File: src/rtl/front_panel_controller.sv
// Front-panel switch debouncer/decoder and lamp driver; codes pass an input register, then per-switch candidate/counter debounce.
// Optional macro FP_EDGE_PULSE_EN adds registered entry strobes for the three-position switches.
module front_panel_controller #(
   parameter int NUM_SW2         = 17,
   parameter int NUM_SW3         = 4,
   parameter int NUM_LEDS        = 36,
   parameter int DEBOUNCE_CYCLES = 4,
   parameter int POWER_SW_IDX    = 16
) (
   input  logic                  clk,
   input  logic                  reset,
   input  logic [2*NUM_SW2-1:0]  sw2_status,
   input  logic [2*NUM_SW3-1:0]  sw3_status,
   output logic [NUM_SW2-1:0]    sw2_state,
   output logic [NUM_SW3-1:0]    sw3_up,
   output logic [NUM_SW3-1:0]    sw3_down,
   output logic [NUM_SW3-1:0]    sw3_up_pulse,
   output logic [NUM_SW3-1:0]    sw3_down_pulse,
   input  logic [NUM_LEDS-1:0]   leds_in,
   output logic [NUM_LEDS-1:0]   leds_status,
   output logic                  panel_on
);

   localparam int NS = NUM_SW2 + NUM_SW3;
   localparam int CW = (DEBOUNCE_CYCLES < 2) ? 1 : $clog2(DEBOUNCE_CYCLES + 1);
   localparam logic [CW-1:0] CNT_MAX = CW'(DEBOUNCE_CYCLES);

   logic [2*NS-1:0]     raw_code;
   logic [2*NS-1:0]     code_q, code_d;
   logic [2*NS-1:0]     cand_q, cand_d;
   logic [CW-1:0]       cnt_q [NS];
   logic [CW-1:0]       cnt_d [NS];
   logic [NS-1:0]       accept;
   logic [2*NS-1:0]     acc_code;
   logic [NUM_SW2-1:0]  sw2_state_q, sw2_state_d;
   logic [NUM_SW3-1:0]  sw3_up_q, sw3_up_d;
   logic [NUM_SW3-1:0]  sw3_down_q, sw3_down_d;
   logic [NUM_LEDS-1:0] leds_q, leds_d;

   assign raw_code = {sw3_status, sw2_status};

   // The load cycle counts as the first matching cycle, so the counter holds matches beyond the first.
   always_comb begin
      code_d   = raw_code;
      cand_d   = cand_q;
      accept   = '0;
      acc_code = code_q;
      for (int i = 0; i < NS; i++) begin
         cnt_d[i] = cnt_q[i];
         if (DEBOUNCE_CYCLES == 0) begin
            accept[i]           = 1'b1;
            acc_code[2*i +: 2]  = raw_code[2*i +: 2];
            cnt_d[i]            = '0;
         end else if (code_q[2*i +: 2] != cand_q[2*i +: 2]) begin
            cand_d[2*i +: 2] = code_q[2*i +: 2];
            cnt_d[i]         = '0;
            accept[i]        = (DEBOUNCE_CYCLES == 1);
         end else begin
            if (cnt_q[i] != CNT_MAX)
               cnt_d[i] = cnt_q[i] + CW'(1);
            accept[i] = (int'(cnt_q[i]) + 2 >= DEBOUNCE_CYCLES);
         end
      end
   end

   always_comb begin
      sw2_state_d = sw2_state_q;
      sw3_up_d    = sw3_up_q;
      sw3_down_d  = sw3_down_q;
      for (int i = 0; i < NUM_SW2; i++) begin
         if (accept[i]) begin
            case (acc_code[2*i +: 2])
               2'd0:    sw2_state_d[i] = 1'b0;
               2'd1:    sw2_state_d[i] = 1'b1;
               default: ;
            endcase
         end
      end
      for (int j = 0; j < NUM_SW3; j++) begin
         if (accept[NUM_SW2 + j]) begin
            case (acc_code[2*(NUM_SW2 + j) +: 2])
               2'd0: begin sw3_up_d[j] = 1'b0; sw3_down_d[j] = 1'b0; end
               2'd1: begin sw3_up_d[j] = 1'b0; sw3_down_d[j] = 1'b1; end
               2'd2: begin sw3_up_d[j] = 1'b1; sw3_down_d[j] = 1'b0; end
               default: ;
            endcase
         end
      end
   end

   assign panel_on = ~sw2_state_q[POWER_SW_IDX];
   assign leds_d   = panel_on ? leds_in : '0;

   always_ff @(posedge clk or posedge reset) begin
      if (reset) begin
         code_q      <= '0;
         cand_q      <= '0;
         sw2_state_q <= '0;
         sw3_up_q    <= '0;
         sw3_down_q  <= '0;
         leds_q      <= '0;
         for (int i = 0; i < NS; i++) cnt_q[i] <= '0;
      end else begin
         code_q      <= code_d;
         cand_q      <= cand_d;
         sw2_state_q <= sw2_state_d;
         sw3_up_q    <= sw3_up_d;
         sw3_down_q  <= sw3_down_d;
         leds_q      <= leds_d;
         for (int i = 0; i < NS; i++) cnt_q[i] <= cnt_d[i];
      end
   end

   assign sw2_state   = sw2_state_q;
   assign sw3_up      = sw3_up_q;
   assign sw3_down    = sw3_down_q;
   assign leds_status = leds_q;

`ifdef FP_EDGE_PULSE_EN
   logic                armed_q, armed_d;
   logic [NUM_SW3-1:0]  up_pulse_q, up_pulse_d;
   logic [NUM_SW3-1:0]  down_pulse_q, down_pulse_d;

   // armed_q suppresses any strobe on the first cycle out of reset.
   always_comb begin
      armed_d      = 1'b1;
      up_pulse_d   = {NUM_SW3{armed_q}} & sw3_up_d & ~sw3_up_q;
      down_pulse_d = {NUM_SW3{armed_q}} & sw3_down_d & ~sw3_down_q;
   end

   always_ff @(posedge clk or posedge reset) begin
      if (reset) begin
         armed_q      <= 1'b0;
         up_pulse_q   <= '0;
         down_pulse_q <= '0;
      end else begin
         armed_q      <= armed_d;
         up_pulse_q   <= up_pulse_d;
         down_pulse_q <= down_pulse_d;
      end
   end

   assign sw3_up_pulse   = up_pulse_q;
   assign sw3_down_pulse = down_pulse_q;
`else
   assign sw3_up_pulse   = '0;
   assign sw3_down_pulse = '0;
`endif

endmodule

File: config.mk
export PLATFORM = ihp-sg13g2
export DESIGN_NAME = front_panel_controller
export DESIGN_NICKNAME = d
export VERILOG_FILES = /design/src/rtl/front_panel_controller.sv
export SDC_FILE = /design/constraint.sdc
export NUM_CORES = 1
export LEC_CHECK = 0
export ABC_AREA = 0
export BUFFER_PORTS_ARGS = -buffer_cell sg13g2_buf_2
export CORE_MARGIN = 18
export CORE_UTILIZATION = 40
export DETAILED_ROUTE_END_ITERATION = 10
export PLACE_DENSITY = 0.73
export REMOVE_ABC_BUFFERS = 1
export SYNTH_ARGS = -nofsm -noshare
export SYNTH_HDL_FRONTEND = slang
export SYNTH_SLANG_ARGS = --single-unit
File: constraint.sdc
create_clock -name clk -period 5.4 [get_ports clk]
set_input_delay 1.08 -clock clk [delete_from_list [all_inputs] [get_ports clk]]
set_output_delay 1.08 -clock clk [all_outputs]
set_load 0.005 [all_outputs]
==> impl_metrics.ini, run 1 <==
[timing]
hold_viol_final = 0
post-route-period-util_pct = 43.2
rsz0062_at_grt = false
worstMarginPinSlew_ps = 223
tns_ps = 0
finClkSkew_ps = 4.28
setup_viol = 0
fmaxAchievable_ghz = 0.429
fanout_violations = 0
fin_ws_ps = 3070
drv_slew = 0
slew_headroom_pct = 91.1
period_minus_slack_ps = 2330

[cts]
cts_buffers = 31
clk_latency_ps = 290
cts_setup_buffers = 0
htreeDepth = 2
path_clk_slew_ps = 30
cts_tree = built
root_buffer = buf_8
hold_buffers = 0
clock_sinks = 208
cts_resized = 0
clockBufferDepth = 3

[final_layout]
antenna_cells = 0
n_fill_cell = 1984
finish.utilization_pct = 47.7
multiInputGateArea_mm2 = 0.00390
ff_latch_area_mm2 = 0.0102
drive_gt1_share_pct = 21.0
final_common_cell = dfrbpq_1
fin_nets = 926
final_cell_mix = dfrbpq_1, buf_2, nor2_1
area_delta_synth_final_pct = 17.5

[drt]
via_count = 4772
wl_um = 21600
dr_wl_metal3_um = 9120
first_iter_violations = 137
antenna_left = 0
wl_metal2_um = 12400
drc = 0
avgRoutedWirePerCell_um = 25.6
wl_metal4_um = 68
dr.pass1.iters = 4
viasPerCell = 5.64

[hold_path]
min-delay-start = acc_code[27]
holdPathEnd = cand_q[27]
whs_path_depth = 0
hold_class = reg2reg

[floorplanning]
initial_core_util_pct = 40.5
die-area_mm2 = 0.0517
core_mm2 = 0.0361
die_h_um = 227
fp-row-count = 50
tap_cells = 0
ios = 150
fp.dieW_um = 227

[grt]
grt_pass1_vias = 5198
busiest_layer = Metal2
grt_max_degree = 9
grt_overflow = 0
grt_use_metal4_pct = 0
use_metal2_pct = 13.9
grtUsagemetal3_pct = 8.69
grt_pass1_wl_um = 33900
antenna_found_initial = 0
grt_usage_pct = 5.51

[setup_path]
r2r_end = leds_status[2]
crit_chain = buf_2 -> inv_1 -> buf_1 -> buf_1 -> buf_1 -> buf_1 -> buf_1
ff2ff_setup_slack_ps = 4370
start_kind = primary input
ff2ff_path_depth = 4
reg2reg_from = sw2_state[16]
crit_fanout = 8
crit_arrival_ps = 2440
cp_common_cell = buf_1
cp_slowest_stage_delay_ps = 250
path_class = in2async
cp_slowest_cell = buf_1
end_kind = asynchronous set/reset pin
crit_required_ps = 5510

[flow_run]
drv_cap = 0

[yosys]
syn-cell-area_mm2 = 0.0146
synth_top_area_share_pct = 69.6
ys_warn_count = 1
netlist-cell-type-count = 21
ys.flop_type = dfrbpq_1
syn_inst = 681
ys_seq_area_share_pct = 69.6
avgSynthCellArea_um2 = 21.5
synth_area_leader_cell = dfrbpq_1
synthTopCellsByArea = dfrbpq_1, xnor2_1, nor2b_1
synth_seq_cells = 208

[power]
power_density_mw_per_mm2 = 204
irDropWorstVdd_v = 0.00231
leakagePower_nw = 1300

[place]
place.detailed.hpwl_um = 16900
place_ws_ps = 2680
io_buffers = 141
gp_congestion = 0.560

[status]
outcome = complete, no violations
==> cell usage after synthesis, types with 21 or more instances <==
cell / number
dfrbpq_1: 208
nor2_1: 63
nor2b_1: 57
buf_1: 47
a21oi_1: 38
xnor2_1: 38
o21ai_1: 29
nand2_1: 25
nand3_1: 25
nor3_1: 25
xor2_1: 25
inv_1: 22
nand3b_1: 21
==> critical path: cells and delay by family <==
kind | cells | cell delay [ps]
buffers and inverters | 7 | 1350
==> metrics by stage <==
step	hold slack, ps	area (um^2)	power, W	cells
global route	221	17200	0.00361	846
CTS	218	17200	0.00354	846
finish	213	17200	0.00352	846
detailed placement	211	15800	0.00230	813
global placement	205	15800	0.00230	813
floorplan	202	14300	0.00227	634
==> layout make-up <==
cell class	count	area share, %
Clock buffer	33	8.07
Inverter	22	0.696
Multi-Input combinational cell	396	22.6
Sequential cell	208	59.2
Tie cell	8	0.337
Timing Repair Buffer	179	9.04
==> power by group <==
group | internal, W | total (W) | switching, W
Sequential | 0.00213 | 0.00216 | 0.0000325
Clock | 0.000816 | 0.00123 | 0.000412
Combinational | 0.0000650 | 0.000127 | 0.0000622
==> how the worst max path moves through the flow <==
stage | start | to | slack, ps | cells after the start
2_1_floorplan | reset | acc_code[0] | 590 | 1
3_3_place_gp | reset | acc_code[37] | 2740 | 7
3_5_place_dp | reset | cand_q[37] | 2680 | 7
4_1_cts | reset | cand_q[37] | 3000 | 7
5_1_grt | reset | acc_code[37] | 2900 | 7
6_report | reset | cand_q[37] | 3070 | 7
==> registers in the layout (all words and copies together), names as in the netlist <==
signal / count
cnt_q: 63
acc_code: 42
cand_q: 42
leds_status: 36
sw2_state: 17
sw3_down: 4
sw3_up: 4
==> per-layer routing <==
layer	vias to the layer above	part of all wire, %
Metal1	2680	-
Metal2	2078	58
Metal3	14	42
Metal4	0	0.31
Metal5	-	0
==> cells by family after synthesis <==
| group | synth area share (%) |
|---|---|
| flip-flops | 69.6 |
| buffers and inverters | 3.73 |
| AND/OR/NAND/NOR | 15.9 |
| XOR/XNOR | 6.25 |
| AO/OA/AOI/OAI | 4.50 |
| other | 0.0496 |
Note: power is estimated with default switching activity, not from simulation.
==> run 2: changes to the inputs <==
--- a/config.mk
+++ b/config.mk
@@ -10,7 +10,7 @@
 export CORE_MARGIN = 18
 export CORE_UTILIZATION = 40
 export DETAILED_ROUTE_END_ITERATION = 10
-export PLACE_DENSITY = 0.73
+export PLACE_DENSITY = 0.75
 export REMOVE_ABC_BUFFERS = 1
 export SYNTH_ARGS = -nofsm -noshare
 export SYNTH_HDL_FRONTEND = slang
==> constraint.sdc (replaced) <==
create_clock -name clk -period 2 [get_ports clk]
set_input_delay 0.4 -clock clk [delete_from_list [all_inputs] [get_ports clk]]
set_output_delay 0.4 -clock clk [all_outputs]
set_load 0.005 [all_outputs]
==> run 2 against run 1 <==
Effect of this change:
- sequential share of layout area shrank 0.34 points
- wire length grew 4.2%
- die area is the same
- flip-flop and latch count is the same
- first-iteration DRC count grew 48%
- clock-buffer cell count is the same
==> impl_metrics.ini, run 2 (synthesized netlist as in run 1, its figures left out) <==
[cts]
root_buffer = buf_8
htreeDepth = 2
cts_tree = built
hold_buffers = 0
cts_setup_buffers = 0
clock_sinks = 208
cts_buffers = 31
path_clk_slew_ps = 30
clk_latency_ps = 290
clockBufferDepth = 3
cts_resized = 0

[timing]
setup_viol = 0
hold_viol_final = 0
fin_ws_ps = 731
post-route-period-util_pct = 63.4
worstMarginPinSlew_ps = 255
slew_headroom_pct = 89.8
fmaxAchievable_ghz = 0.788
period_minus_slack_ps = 1270
finClkSkew_ps = 8.27
rsz0062_at_grt = false
drv_slew = 0
fanout_violations = 0
timing.hold.ws_ps = 193

[final_layout]
largest_register_ffs = 63
final_common_cell = dfrbpq_1
regMostFlops = cnt_q
antenna_cells = 0
fin_nets = 934
layout.cells.non_filler = 854
final_cell_mix = dfrbpq_1, buf_2, nor2_1
area_delta_synth_final_pct = 18.2
drive_gt1_share_pct = 21.7

[drt]
via_count = 4761
avgRoutedWirePerCell_um = 26.4
dr.pass1.iters = 6
wl_metal2_um = 13200
viasPerCell = 5.57
wl_um = 22500
drc = 0
dr_wl_metal3_um = 9250
wl_metal4_um = 123
first_iter_violations = 203
top_layer = Metal4
antenna_left = 0

[grt]
grt_max_degree = 9
grt_usage_pct = 5.74
antenna_found_initial = 0
grt_overflow = 0
grt_pass1_wl_um = 34600
grt_pass1_vias = 5122

[floorplanning]
fp-row-count = 50
tap_cells = 0
core_mm2 = 0.0361
fp.dieW_um = 227
initial_core_util_pct = 40.5
die-area_mm2 = 0.0517
ios = 150
die_h_um = 227

[place]
place_ws_ps = 579
io_buffers = 141
dpl.cell_count = 821
place.detailed.hpwl_um = 17700
gp_congestion = 0.532

[hold_path]
hold_class = in2reg

[setup_path]
end_kind = output pin
cp_num_buf_inv = 3
crit_chain = buf_1 -> inv_1 -> buf_2
crit_required_ps = 1600
crit_arrival_ps = 870
path_class = reg2out
cp_slowest_cell = dfrbpq_1
crit_fanout = 8
cp_slowest_stage_delay_ps = 210
cp_top_family = buffers and inverters
start_kind = flip-flop

[flow_run]
drv_cap = 0

[power]
leakagePower_nw = 1300
power_density_mw_per_mm2 = 549
irDropWorstVdd_v = 0.00600

[status]
outcome = complete, no violations
-- run 2: cell count changes in the layout (fill, tap and decap cells not counted), sizes merged --
| cell | before | now |
|---|---|---|
| buf | 212 | 220 |
-- run 2: final timing paths --
check | cells past startpoint | start | to | slack (ps)
min in group asynchronous | 2 | reset | acc_code[22] | 540
setup reg to reg | 4 | sw2_state[16] | leds_status[10] | 1070
hold / removal | 1 | sw2_status[10] | acc_code[10] | 190
setup / recovery | 3 | sw2_state[16] | panel_on | 730
hold reg to reg | 0 | acc_code[9] | cand_q[9] | 220
max in group asynchronous | 5 | reset | cnt_q[31] | 930
-- run 2: stage by stage --
stage                     area [um^2]  total power (W)  setup TNS [ps]  utilization (%)
after detailed placement        15900          0.00623               0             44.1
after global routing            17300          0.00976               0             47.9
after CTS                       17300          0.00957               0             47.9
after global placement          15900          0.00622               0             44.1
final                           17300          0.00950               0             47.9
after floorplan                 14300          0.00612         -443440                -
-- run 2: report_power, final --
part / internal [W] / switching [W] / total [W]
Combinational: 0.000182 / 0.000170 / 0.000352
Sequential: 0.00574 / 0.0000902 / 0.00583
Clock: 0.00220 / 0.00111 / 0.00332
Total: 0.00813 / 0.00137 / 0.00950
-- run 2: area by class of cell --
type / instances / area (um^2)
fillers: 1982 / 18800
repair buffers: 187 / 1650
inverters: 22 / 120
clock buffers: 33 / 1390
tie cells: 8 / 58.1
flip-flops and latches: 208 / 10200
multi-input cells: 396 / 3900
-- run 2: worst reg2reg max path, stage delays in order, from the launching register on --
cell and delay (ps):
dfrbpq_1 210, buf_1 150, buf_1 190, buf_1 200, nor2b_1 60
-- run 2: per-layer routing --
layer | global-route usage (%) | up-vias
Metal1 | - | 2680
Metal2 | 14.6 | 2066
Metal3 | 8.87 | 15
Metal4 | 0.0932 | 0
Metal5 | 0 | -
==> run 3: changes to the inputs <==
--- a/config.mk
+++ b/config.mk
@@ -5,12 +5,12 @@
 export SDC_FILE = /design/constraint.sdc
 export NUM_CORES = 1
 export LEC_CHECK = 0
-export ABC_AREA = 0
+export ABC_AREA = 1
 export BUFFER_PORTS_ARGS = -buffer_cell sg13g2_buf_2
 export CORE_MARGIN = 18
 export CORE_UTILIZATION = 40
 export DETAILED_ROUTE_END_ITERATION = 10
-export PLACE_DENSITY = 0.75
+export PLACE_DENSITY = 0.73
 export REMOVE_ABC_BUFFERS = 1
 export SYNTH_ARGS = -nofsm -noshare
 export SYNTH_HDL_FRONTEND = slang
==> constraint.sdc (replaced) <==
create_clock -name clk -period 1.2 [get_ports clk]
set_input_delay 0.24 -clock clk [delete_from_list [all_inputs] [get_ports clk]]
set_output_delay 0.24 -clock clk [all_outputs]
set_load 0.005 [all_outputs]
==> run 3 against run 2 <==
Effect of this change:
- cell count grew 5.5%
- power grew 74%
- final area grew 0.11%
- clock-buffer cell count is the same
- sequential share of layout area shrank 0.062 points
- area after synthesis shrank 0.53%
==> impl_metrics.ini, run 3 <==
[status]
outcome = complete, no violations

[power]
power.total_w = 0.0165
power_density_mw_per_mm2 = 953
irDropWorstVdd_v = 0.0108
leakagePower_nw = 1290

[drt]
dr_wl_metal3_um = 9560
via_count = 4773
viasPerCell = 5.30
wl_um = 20700
avgRoutedWirePerCell_um = 22.9
drc = 0
antenna_left = 0
wl_metal4_um = 55
first_iter_violations = 162
dr.pass1.iters = 4
wl_metal2_um = 11000

[grt]
grt_pass1_wl_um = 32900
grt_max_degree = 9
grt_overflow = 0
grt_pass1_vias = 5093
antenna_found_initial = 0
grt_usage_pct = 5.35

[setup_path]
ff2ff_setup_slack_ps = 430
crit_fanout = 7
ff2ff_path_depth = 3
start_kind = flip-flop
crit_arrival_ps = 680
end_kind = output pin
crit_required_ps = 960
path_class = reg2out

[floorplanning]
ios = 150
core_mm2 = 0.0359
fp.dieW_um = 227
tap_cells = 0
initial_core_util_pct = 40.5
die_h_um = 227
fp-row-count = 50
die-area_mm2 = 0.0514

[yosys]
avgSynthCellArea_um2 = 20.1
netlist-cell-type-count = 15
syn_inst = 725
syn-cell-area_mm2 = 0.0146
synth_seq_cells = 208
synth_area_leader_cell = dfrbpq_1
ys_seq_area_share_pct = 70.0
synthTopCellsByArea = dfrbpq_1, xnor2_1, nand2_1
ys.flop_type = dfrbpq_1
synth.most_common_cell = dfrbpq_1
ys_warn_count = 1
synth_top_area_share_pct = 70.0
yosys-top-cells-count = dfrbpq_1, nand2_1, nor2_1, inv_1, xnor2_1

[cts]
cts_resized = 0
hold_buffers = 0
clock_sinks = 208
htreeDepth = 2
clockBufferDepth = 3
cts_tree = built
clk_latency_ps = 290
root_buffer = buf_8
cts_buffers = 31
path_clk_slew_ps = 30
cts_setup_buffers = 0

[final_layout]
antenna_cells = 0
regMostFlops = cnt_q
area_delta_synth_final_pct = 19.0
finish.utilization_pct = 48.2
largest_register_ffs = 63
fin_nets = 981
final_common_cell = dfrbpq_1
drive_gt1_share_pct = 21.3
final_cell_mix = dfrbpq_1, buf_2, nand2_1

[hold_path]
whs_path_depth = 1
hold_class = in2reg

[timing]
finClkSkew_ps = 4.61
rsz0062_at_grt = false
slew_headroom_pct = 91.3
worstMarginPinSlew_ps = 219
period_minus_slack_ps = 921
setup_viol = 0
drv_slew = 0
hold_viol_final = 0
post-route-period-util_pct = 76.7
fanout_violations = 0
fmaxAchievable_ghz = 1.09

[place]
gp_congestion = 0.592
io_buffers = 141
place.detailed.hpwl_um = 16200

[flow_run]
drv_cap = 0
-- run 3: cell families after synthesis --
kind of cell / synth area share (%)
buf+inv: 5.02
compound gates: 0.997
other cells: 0.0498
flops: 70.0
xor+xnor: 5.48
simple gates: 18.5
-- run 3: area by class of cell --
cell class | instances | area (um^2)
timing repair buffer | 190 | 1750
clock buffer | 33 | 1390
sequential | 208 | 10200
multi-input combinational | 406 | 3630
fill | 1938 | 18600
tie | 8 | 58.1
inverter | 56 | 305
-- run 3: path summary, 6_finish.rpt --
check	end	startpoint
max in group asynchronous	leds_status[0]	reset
min in group asynchronous	sw2_state[16]	reset
hold / removal	acc_code[36]	sw3_status[2]
setup reg to reg	leds_status[29]	sw2_state[16]
hold reg to reg	cand_q[8]	acc_code[8]
setup / recovery	panel_on	sw2_state[16]
-- run 3: metal layers --
layer,GRT usage [%],part of all wire [%],vias to the layer above
Metal3,9.19,46,15
Metal5,0,0,-
Metal4,0,0.27,0
Metal1,-,-,2740
Metal2,12.6,53,2018
-- run 3: per-stage QoR --
stage	setup WS, ps	TNS, ps	hold slack [ps]	cell area, um^2	std cells
after global placement	205	0	219	15900	866
after detailed placement	58.4	0	218	15900	867
after floorplan	-2770	-576560	210	14200	678
final	279	0	34.9	17300	901
after global routing	200	0	0.461	17300	901
after CTS	242	0	5.39	17300	900
-- run 3: where the power goes --
| part | internal [W] | total (W) | switching, W |
|---|---|---|---|
| Clock | 0.00367 | 0.00552 | 0.00184 |
| Sequential | 0.00993 | 0.0101 | 0.000200 |
| Combinational | 0.000443 | 0.000869 | 0.000426 |
-- run 3: critical path, cell delays in order (launching register included) --
cell and delay [ps]:
dfrbpq_1 250, inv_1 60, buf_2 80
